`config.mk`:
```
export PLATFORM = asap7
export DESIGN_NAME = branch_unit_bht
export DESIGN_NICKNAME = d
export VERILOG_FILES = /design/src/rtl/branch_pkg.sv /design/src/rtl/branch_cmp.sv /design/src/rtl/branch_unit_bht.sv
export SDC_FILE = /design/constraint.sdc
export NUM_CORES = 1
export LEC_CHECK = 0
export BUFFER_PORTS_ARGS = -buffer_cell BUFx2_ASAP7_75t_R
export CELL_PAD_IN_SITES_DETAIL_PLACEMENT = 0
export CELL_PAD_IN_SITES_GLOBAL_PLACEMENT = 1
export CORE_ASPECT_RATIO = 0.75
export CORE_MARGIN = 3
export CORE_UTILIZATION = 28
export CORNER = WC
export CTS_BUF_LIST = BUFx8_ASAP7_75t_R
export DETAILED_ROUTE_END_ITERATION = 8
export PLACE_DENSITY = 0.6
export SLEW_MARGIN = 20
export SYNTH_ARGS = -nofsm -noshare
export SYNTH_HDL_FRONTEND = slang
export SYNTH_SLANG_ARGS = --single-unit
```
`constraint.sdc`:
```
# times in ps, capacitances in fF
create_clock -name clk -period 1970 [get_ports clk]
set_clock_uncertainty 15 [all_clocks]
set_input_delay 98.5 -clock clk [delete_from_list [all_inputs] [get_ports clk]]
set_output_delay 98.5 -clock clk [all_outputs]
set_load 2 [all_outputs]
```
`src/rtl/branch_pkg.sv`:
```
// Shared branch-unit types: RV32I branch conditions and saturating-counter helpers.
package branch_pkg;

  typedef enum logic [2:0] {
    BEQ  = 3'b000,
    BNE  = 3'b001,
    BLT  = 3'b100,
    BGE  = 3'b101,
    BLTU = 3'b110,
    BGEU = 3'b111
  } br_funct3_e;

  localparam int CTR_MIN       = 0;
  localparam int CTR_BITS_DFLT = 2;
  localparam int CTR_RST_DFLT  = (1 << (CTR_BITS_DFLT - 1)) - 1;
  localparam int CTR_MAX_DFLT  = (1 << CTR_BITS_DFLT) - 1;

  // 010 and 011 are unassigned in the branch opcode space.
  function automatic logic is_legal_br(input logic [2:0] funct3);
    return funct3[2:1] != 2'b01;
  endfunction

  function automatic int ctr_rst_val(input int bits);
    return (1 << (bits - 1)) - 1;
  endfunction

  function automatic int ctr_max_val(input int bits);
    return (1 << bits) - 1;
  endfunction

endpackage

```
`src/rtl/branch_cmp.sv`:
```
// Branch condition evaluator: (funct3, rs1, rs2) -> taken, legal.
// Purely combinational, no backpressure.
module branch_cmp
  import branch_pkg::*;
#(
  parameter int XLEN = 32
) (
  input  logic [2:0]      funct3,
  input  logic [XLEN-1:0] rs1,
  input  logic [XLEN-1:0] rs2,
  output logic            taken,
  output logic            legal
);

  always_comb begin
    taken = 1'b0;
    case (funct3)
      BEQ:     taken = (rs1 == rs2);
      BNE:     taken = (rs1 != rs2);
      BLT:     taken = ($signed(rs1) <  $signed(rs2));
      BGE:     taken = ($signed(rs1) >= $signed(rs2));
      BLTU:    taken = (rs1 <  rs2);
      BGEU:    taken = (rs1 >= rs2);
      default: taken = 1'b0;
    endcase
  end

  assign legal = is_legal_br(funct3);

endmodule

```
`src/rtl/branch_unit_bht.sv`:
```
// Branch unit: BHT lookup at fetch, condition resolve and counter training in EX.
// Lookup/resolve combinational; mispredict/illegal_br/counters registered 1 cycle; no backpressure.
module branch_unit_bht
  import branch_pkg::*;
#(
  parameter int XLEN        = 32,
  parameter int BHT_ENTRIES = 64,
  parameter int CTR_BITS    = 2,
  parameter int CNT_W       = 32
) (
  input  logic             clk,
  input  logic             rst_n,
  input  logic             if_valid,
  input  logic [XLEN-1:0]  if_pc,
  output logic             if_pred_taken,
  input  logic             ex_valid,
  input  logic             ex_is_branch,
  input  logic [2:0]       ex_funct3,
  input  logic [XLEN-1:0]  ex_rs1,
  input  logic [XLEN-1:0]  ex_rs2,
  input  logic [XLEN-1:0]  ex_pc,
  input  logic             ex_pred_taken,
  output logic             ex_taken,
  output logic             mispredict,
  output logic             illegal_br,
  output logic [CNT_W-1:0] br_count,
  output logic [CNT_W-1:0] mispred_count
);

  localparam int IDX_W = $clog2(BHT_ENTRIES);
  localparam logic [CTR_BITS-1:0] CTR_RST = CTR_BITS'(ctr_rst_val(CTR_BITS));
  localparam logic [CTR_BITS-1:0] CTR_MAX = CTR_BITS'(ctr_max_val(CTR_BITS));
  localparam logic [CTR_BITS-1:0] CTR_LO  = CTR_BITS'(CTR_MIN);

  logic [CTR_BITS-1:0] bht [BHT_ENTRIES];
  logic [IDX_W-1:0]    if_idx;
  logic [IDX_W-1:0]    ex_idx;
  logic [CTR_BITS-1:0] ctr_old;
  logic [CTR_BITS-1:0] ctr_next;
  logic                cmp_taken;
  logic                cmp_legal;
  logic                is_br;
  logic                upd;
  logic                unused_pc_bits;

  // Word-aligned PCs: bits [1:0] never select an entry.
  assign if_idx = if_pc[IDX_W+1:2];
  assign ex_idx = ex_pc[IDX_W+1:2];
  assign unused_pc_bits = ^{if_pc, ex_pc};

  branch_cmp #(.XLEN(XLEN)) u_cmp (
    .funct3 (ex_funct3),
    .rs1    (ex_rs1),
    .rs2    (ex_rs2),
    .taken  (cmp_taken),
    .legal  (cmp_legal)
  );

  assign is_br         = ex_valid & ex_is_branch;
  assign upd           = is_br & cmp_legal;
  assign ex_taken      = is_br & cmp_taken;
  assign if_pred_taken = if_valid & bht[if_idx][CTR_BITS-1];

  always_comb begin
    ctr_old  = bht[ex_idx];
    ctr_next = ctr_old;
    if (cmp_taken) begin
      if (ctr_old != CTR_MAX) ctr_next = ctr_old + CTR_BITS'(1);
    end else begin
      if (ctr_old != CTR_LO) ctr_next = ctr_old - CTR_BITS'(1);
    end
  end

  // Lookup reads the array directly, so a same-cycle update is seen only next cycle.
  always_ff @(posedge clk) begin
    if (!rst_n) begin
      for (int i = 0; i < BHT_ENTRIES; i++) bht[i] <= CTR_RST;
    end else if (upd) begin
      bht[ex_idx] <= ctr_next;
    end
  end

  always_ff @(posedge clk) begin
    if (!rst_n) begin
      mispredict    <= 1'b0;
      illegal_br    <= 1'b0;
      br_count      <= '0;
      mispred_count <= '0;
    end else begin
      mispredict <= upd & (cmp_taken != ex_pred_taken);
      illegal_br <= is_br & ~cmp_legal;
      if (upd) br_count <= br_count + CNT_W'(1);
      if (upd & (cmp_taken != ex_pred_taken)) mispred_count <= mispred_count + CNT_W'(1);
    end
  end

endmodule

```
==> results of run 1 <==
cells in the final DEF (no fill, tap or decap), types with 11 or more instances in the layout:
| master | Yosys | layout |
|---|---|---|
| INVx1 | 262 | 262 |
| AND3x1 | 200 | 200 |
| DFFHQNx1 | 194 | 194 |
| BUFx2 | 97 | 162 |
| OA21x2 | 99 | 99 |
| AO21x1 | 98 | 97 |
| OR2x2 | 91 | 91 |
| NAND2x1 | 77 | 77 |
| OR3x1 | 74 | 74 |
| NOR2x1 | 73 | 73 |
| OA211x2 | 59 | 59 |
| AND2x2 | 49 | 49 |
| XNOR2x2 | 34 | 34 |
| OA22x2 | 25 | 25 |
| OR4x1 | 25 | 25 |
| AND5x1 | 18 | 18 |
| AND4x1 | 17 | 17 |
| OAI22x1 | 17 | 17 |
| BUFx8 | 0 | 17 |
| OA31x2 | 16 | 16 |
| MAJx2 | 13 | 13 |
| OR5x1 | 12 | 12 |
| AO31x2 | 11 | 11 |
path summary, 6_finish.rpt:
path	start	to	slack (ps)	cells past startpoint
min	ex_valid	illegal_br	23	2
max reg2reg	br_count[0]	br_count[31]	1144	11
min reg2reg	br_count[5]	br_count[5]	90	2
max	ex_pc[3]	bht[32][0]	930	12
power by group:
group	switching [uW]	leakage (uW)	internal [uW]
clock	38.0	0.0812	26.7
combinational	19.7	1.95	13.0
sequential	0.176	0.540	91.8
total	57.8	2.57	131
logic make-up (layout without fill, tap and decap cells):
kind of cell	after synthesis	count (layout)
AO/OA/AOI/OAI	359	359
XOR/XNOR	37	37
adder cells (fa/ha/maj)	13	13
buffers and inverters	363	466
flip-flops	194	194
AND/OR/NAND/NOR	639	639
worst register-to-register path: stages, from the launching register on:
cell	delay [ps]
DFFHQNx1	95
OR2x2	45
AO211x2	43
OR3x1	70
OR3x1	74
OR5x1	96
OR3x1	66
OR2x2	48
OR5x1	111
OR5x1	91
XNOR2x1	25
AND2x4	31
state kept, by name, indices dropped and copies added (netlist names):
| register | flops |
|---|---|
| br_count | 32 |
| illegal_br | 1 |
| bht | 128 |
| mispred_count | 32 |
| mispredict | 1 |
metrics by stage:
step	hold WS, ps	total power [uW]	util, %	instance area (um^2)
floorplan	84.3	123	-	183
global placement	87.9	130	30.1	194
detailed placement	88.5	131	30.2	195
CTS	13.2	193	31.0	200
global route	11.2	198	31.1	201
finish	23.3	192	31.1	201
routing by layer:
metal	wire length, um	vias to the layer above	part of all wire [%]	GRT usage (%)
M3	2220	633	44	10.7
M2	2230	7860	44	14.1
M6	0	0	0	0
M5	221	0	4.4	2.18
M1	-	5637	-	-
M7	0	-	0	0
M4	409	141	8.1	2.17
layout make-up:
type                       count  area, um^2
tap                          203        5.92
timing repair buffer         171        13.1
multi-input combinational   1048         108
clock buffer                  17        2.97
inverter                     263        11.5
fill                        3082         444
clock inverter                15        2.52
sequential                   194        56.6
==> metrics, run 1 <==
status finished clean; Final nets 1832; Setup TNS Final 0 ps; wire length per cell 2.66 um; ys async rst share 0%; register bit count reported by yosys 194; total CTS buffers 17; number of global-route vias before repair 12900; die area 1000 um^2; Mapped Nets 1742; fin. max-slew vios 0; count leader, synth INVx1; DR vias 14300; top cells by area, synth DFFHQNx1 31%, AND3x1 9.5%, INVx1 6.2%; pwr dens 956 nW/um^2; main combinational cell family by area after synthesis simple AND/OR/NAND/NOR gates; Crit. End Element flop; adder-cell share of the synthesized area 0.930%; H-tree depth 4; post-synthesis sequential area ratio 30.8%; f_max 962 MHz; Worst VDD drop 0.470 mV; startpoint types input port; top cell type by total area after synthesis DFFHQNx1; worst-path fanout max 35; Slew headroom 22.9%; syn avg cell area 0.114 um^2; cell chain of the critical path BUFx2, INVx1, OR3x1, BUFx2, OA22x2, OA211x2, OA211x2, OA211x2, AOI211x1, MAJx2, BUFx2, OA21x2; number of core rows 81; antenna cell count 0; Hold Buf Count CTS 0; buffer levels on the longest clock path 2; Syn Inst Count 1605; simple-gate share of the synthesized area 31.4%; Die Y 28.2 um; detailed placement HPWL 3680 um; worst-margin pin slew 247 ps; Setup CP Type input port to flop; Netlist cell types 37; final setup vio count 0; slowest library cell on the worst path BUFx2; complex-gate fraction of the synthesized area 23.3%; max cap viols 0; unrepaired setup endpoints after global routing false; most frequent cells after synthesis 262 x INVx1, 200 x AND3x1, 194 x DFFHQNx1; Static Leak 2.57 uW; drt drc 0; CTS sink cnt 194; first-pass GRT wire length 7450 um; critical path buffer and inverter count 4; Total Routed Length 5080 um; die width 35.6 um; CTS Root Cell BUFx8; Antenna Violating Nets Remaining 0; post-CTS setup repair buffer count 0; crit path DAT 1100 ps; share of cells above drive strength 1 35.9%; Worst-Skew Late Latency 102 ps; total grt overflow 0; Post-CTS Resized 0; # placed instances 1877; worst setup margin 930 ps; Worst Hold Class input port to flop; required time of the critical path 2030 ps; post-synthesis xor/xnor area fraction 3.25%; Non-Filler Instances 1911; DR vias/cell 7.47; largest net degree at the start of global routing 70; period utilization 52.8%; CTS tree built; post-synth top area share 30.8%; Hold Violations, Final 0; Synth Flop Type DFFHQNx1; GP Congestion 0.569; dpl ws 832 ps; Synth-to-Final Area Change 9.39%; Crit path max-delay family buffers and inverters; Post-Syn Area 183 um^2; Total GRT Usage 5.93%; Reg clk slew, reported paths 30 ps; Initial Utilization 28.4%; DRT Pass-1 Iters 4; Starting DRT DRC Count 334; Tmin final 1040 ps; slowest stage delay, CP 142 ps; IO Pins 205; CORE AREA 645 um^2; Syn. warnings 1; input/output buffers 152
Note: power is estimated with default switching activity, not from simulation.
==> run 2: changes to the inputs <==
==> constraint.sdc (replaced) <==
# times in ps, capacitances in fF
create_clock -name clk -period 1000 [get_ports clk]
set_clock_uncertainty 15 [all_clocks]
set_input_delay 50 -clock clk [delete_from_list [all_inputs] [get_ports clk]]
set_output_delay 50 -clock clk [all_outputs]
set_load 2 [all_outputs]
==> run 2 against run 1 <==
Against the previous run:
- design area fell by 0.12%
- sequential cell count stayed put
- sequential power up 97%
- critical path depth shrank 1
- largest cell class unchanged
==> metrics, run 2 (synthesis results as in run 1) <==
Hold Buf Count CTS 5; unrepaired setup endpoints after global routing false; largest reg by FF count bht; number of core rows 81; total grt overflow 0; Worst Hold Class input port to flop; pwr dens 1880 nW/um^2; Total GRT Usage 6.06%; share of cells above drive strength 1 36.2%; Final nets 1841; max FFs per register 128; wire length per cell 2.69 um; Worst-Skew Late Latency 103 ps; CTS sink cnt 194; input/output buffers 152; Setup TNS Final 0 ps; Static Leak 2.58 uW; crit path DAT 887 ps; first-pass GRT wire length 7580 um; worst hold margin 14.0 ps; fin. max-slew vios 0; drt drc 0; die width 35.6 um; Tmin final 820 ps; Top Registers bht x128, br_count x32, mispred_count x32; max cap viols 0; H-tree depth 4; DRT Pass-1 Iters 4; Initial Utilization 28.4%; worst-path fanout max 8; number of global-route vias before repair 13000; DR vias 14500; Slew headroom 24.7%; CTS Root Cell BUFx8; Finished Core Util 31.1%; CORE AREA 645 um^2; IO Pins 205; GP Congestion 0.566; commonest non-fill, non-tap cells in the layout 262 x INVx1, 200 x AND3x1, 194 x DFFHQNx1; worst-margin pin slew 241 ps; Hold Violations, Final 0; most common cell after layout, fill and taps aside INVx1; Total Routed Length 5170 um; Starting DRT DRC Count 385; Synth-to-Final Area Change 9.25%; Crit. End Element flop; startpoint types flop; post-CTS setup repair buffer count 0; largest net degree at the start of global routing 107; status finished clean; antenna cell count 0; f_max 1220 MHz; DR vias/cell 7.53; Die Y 28.2 um; final setup vio count 0; die area 1000 um^2; Setup CP Type flop to flop; filler instances 3098; CTS tree built; Reg clk slew, reported paths 30 ps; Antenna Violating Nets Remaining 0; period utilization 82.0%; required time of the critical path 1068 ps; detailed placement HPWL 3700 um; total CTS buffers 17; Worst VDD drop 0.714 mV; Post-CTS Resized 0; buffer levels on the longest clock path 2
==> run 2: cell types whose count changed in the layout (fill, tap and decap cells not counted), sizes merged <==
cell,previous run,this run
INV,273,276
BUF,188,197
CKINVDC,5,2
==> run 2: routing by layer <==
metal,vias to the layer above,routed length [um],global-route usage (%)
M1,5656,-,-
M2,8026,2310,14.5
M3,620,2240,10.8
M4,156,383,2.10
M5,0,241,2.29
M6,0,0,0
M7,-,0,0
==> run 2: per-stage QoR <==
stage                     cells  area (um^2)  power, uW  setup WS (ps)
after floorplan            1605          183        239            227
final                      1920          200        377            180
after detailed placement   1883          195        255            177
after global placement     1883          195        255            179
after global routing       1920          200        389            155
after CTS                  1920          200        380            179
==> run 2: power breakdown <==
group / leakage (uW) / internal (uW) / switching [uW] / total, uW
combinational: 1.95 / 25.4 / 38.9 / 66.3
sequential: 0.540 / 181 / 0.342 / 182
clock: 0.0830 / 52.8 / 75.6 / 128
total: 2.58 / 259 / 115 / 377
==> run 2: worst max-delay path, stage by stage, from the launching register on <==
cell and delay, ps:
DFFHQNx1 93, OR2x2 44, AO211x2 43, OR3x1 70
OR3x1 71, OR5x1 94, OR3x1 65, OR2x2 47
OR5x1 111, OR5x1 89, XNOR2x1 24, AND2x4 30
==> run 2: final timing paths <==
path / slack (ps) / from / endpoint / depth (start not counted)
setup / recovery: 180 / br_count[0] / br_count[31] / 11
hold / removal: 14 / ex_funct3[1] / illegal_br / 3
setup reg to reg: 180 / br_count[0] / br_count[31] / 11
hold reg to reg: 89 / br_count[19] / br_count[19] / 2
==> run 2: layout make-up <==
| type | instances | area [um^2] | share of cell area (%) |
|---|---|---|---|
| Sequential cell | 194 | 56.6 | 28.2 |
| Timing Repair Buffer | 180 | 13.5 | 6.74 |
| Tap cell | 203 | 5.92 | 2.95 |
| Clock inverter | 15 | 1.90 | 0.946 |
| Inverter | 263 | 11.5 | 5.75 |
| Clock buffer | 17 | 2.97 | 1.48 |
| Multi-Input combinational cell | 1048 | 108 | 53.9 |
==> run 3: changes to the inputs <==
--- a/config.mk
+++ b/config.mk
@@ -14,7 +14,7 @@
 export CORNER = WC
 export CTS_BUF_LIST = BUFx8_ASAP7_75t_R
 export DETAILED_ROUTE_END_ITERATION = 8
-export PLACE_DENSITY = 0.6
+export PLACE_DENSITY = 0.62
 export SLEW_MARGIN = 20
 export SYNTH_ARGS = -nofsm -noshare
 export SYNTH_HDL_FRONTEND = slang
==> constraint.sdc (replaced) <==
# times in ps, capacitances in fF
create_clock -name clk -period 670 [get_ports clk]
set_clock_uncertainty 15 [all_clocks]
set_input_delay 33.5 -clock clk [delete_from_list [all_inputs] [get_ports clk]]
set_output_delay 33.5 -clock clk [all_outputs]
set_load 2 [all_outputs]
==> run 3 against run 2 <==
Against the previous run:
- the flow now finishes with violations (setup timing)
- clock power up 59%
- final cell count up 6.9%
- global-route usage about the same
- sequential share of layout area down 1.8 points
- critical path depth unchanged
- register-to-register slack worse by 220 ps
- clock-buffer cell count unchanged
- via count up 3.2%
- die area unchanged
- largest cell class unchanged
- largest power group unchanged
- highest routed layer unchanged
==> metrics, run 3 (synthesis results as in run 1) <==
status finished with violations; failing checks setup timing; CORE AREA 645 um^2; Non-Filler Instances 2052; max cap viols 0; CTS tree built; cell chain of the critical path OR2x2, AO211x2, OR3x1, OR3x1, OR5x1, OR3x1, OR2x2, OR5x1, OR5x1, XNOR2x1, AND2x4; DR vias 14900; Final nets 1973; period utilization 106%; Static Leak 2.81 uW; Worst VDD drop 1.16 mV; hold depth 4; CP Capture Point br_count[31]; DRT Pass-1 Iters 4; share of cells above drive strength 1 40.8%; pwr dens 2740 nW/um^2; antenna cell count 0; largest net degree at the start of global routing 59; Initial Utilization 28.4%; total power 586 uW; first-pass GRT wire length 7690 um; Setup TNS Final -212 ps; slowest stage delay, CP 95 ps; Synth-to-Final Area Change 16.6%; CTS sink cnt 194; number of core rows 81; total grt overflow 0; Hold Violations, Final 0; Starting DRT DRC Count 388; commonest non-fill, non-tap cells in the layout 263 x BUFx2, 262 x INVx1, 200 x AND3x1; GP Congestion 0.571; dpl ws -46.0 ps; IO Pins 205; Worst-Skew Late Latency 101 ps; drt drc 0; startpoint types flop; worst setup margin -37.2 ps; Worst Hold Class input port to flop; final setup vio count 8; number of global-route vias before repair 13400; Tmin final 707 ps; crit path from br_count[1]; # placed instances 2005; Reg2Reg Setup Slack -37 ps; fin. max-slew vios 0; max FFs per register 128; reg-to-reg endpoint br_count[31]; Antenna Violating Nets Remaining 0; worst-path fanout max 6; worst-margin pin slew 241 ps; most common cell after layout, fill and taps aside BUFx2; total CTS buffers 17; Slew headroom 24.7%; Setup CP Type flop to flop; buffer levels on the longest clock path 2; Reg clk slew, reported paths 31 ps; largest reg by FF count bht; Total GRT Usage 6.07%; required time of the critical path 734 ps; Top Registers bht x128, br_count x32, mispred_count x32; Total Routed Length 5220 um; Crit. End Element flop; CTS Root Cell BUFx8; wire length per cell 2.55 um; reg2reg start br_count[1]; die area 1000 um^2; slowest library cell on the worst path OR5x1; H-tree depth 4; DR vias/cell 7.27; Finished Core Util 33.2%; unrepaired setup endpoints after global routing true; Die Y 28.2 um; detailed placement HPWL 3990 um; crit path DAT 771 ps; die width 35.6 um; f_max 1410 MHz; input/output buffers 152; Worst R2R Path Depth 11
==> run 3: worst min-delay path by stage <==
stage / from / endpoint / slack [ps]
5_1_grt: ex_is_branch / illegal_br / 3
4_1_cts: ex_is_branch / illegal_br / 4
3_3_place_gp: ex_valid / illegal_br / 65
3_5_place_dp: ex_valid / illegal_br / 65
6_report: ex_is_branch / illegal_br / 10
2_1_floorplan: ex_valid / illegal_br / 33
==> run 3: per-layer routing <==
| metal | GRT usage, % | vias up | routed length (um) | share of wire (%) |
|---|---|---|---|---|
| M1 | - | 5920 | - | - |
| M2 | 14.7 | 8165 | 2300 | 44 |
| M3 | 10.7 | 688 | 2220 | 43 |
| M4 | 2.42 | 143 | 485 | 9.3 |
| M5 | 1.89 | 0 | 213 | 4.1 |
| M6 | 0 | 0 | 0 | 0 |
| M7 | 0 | - | 0 | 0 |
==> run 3: critical path, delay by kind of cell, from the launching register on <==
| family | cells | cell delay, ps |
|---|---|---|
| simple gates | 9 | 529 |
| compound gates | 1 | 36 |
| xor+xnor | 1 | 24 |
| flops | 1 | 83 |
==> run 3: power breakdown <==
group	total [uW]	switching [uW]	leakage (uW)	internal [uW]
sequential	271	0.464	0.540	270
clock	203	120	0.0905	83.1
combinational	113	61.3	2.18	49.3
==> run 3: what timing repair did <==
item / CTS / global route
pin swaps: 7 / 11
endpoints found under the hold margin: 6 / 0
endpoints found under the setup margin: 8 / 10
hold buffers: 6 / 0
setup buffers: 4 / 5
resized for setup: 5 / 2
==> run 3: final cells by class <==
type / instances / area [um^2]
sequential: 194 / 56.6
clock inverter: 15 / 3.89
multi-input combinational: 1048 / 108
timing repair buffer: 312 / 24.9
clock buffer: 17 / 2.97
inverter: 263 / 11.5
fill: 3050 / 431
tap: 203 / 5.92
==> run 3: stage by stage <==
stage / hold WS, ps / cell area (um^2)
2_1_floorplan: 32.9 / 183
3_3_place_gp: 65.1 / 206
3_5_place_dp: 65.5 / 206
4_1_cts: 4.21 / 214
5_1_grt: 3.36 / 214
6_report: 9.77 / 214
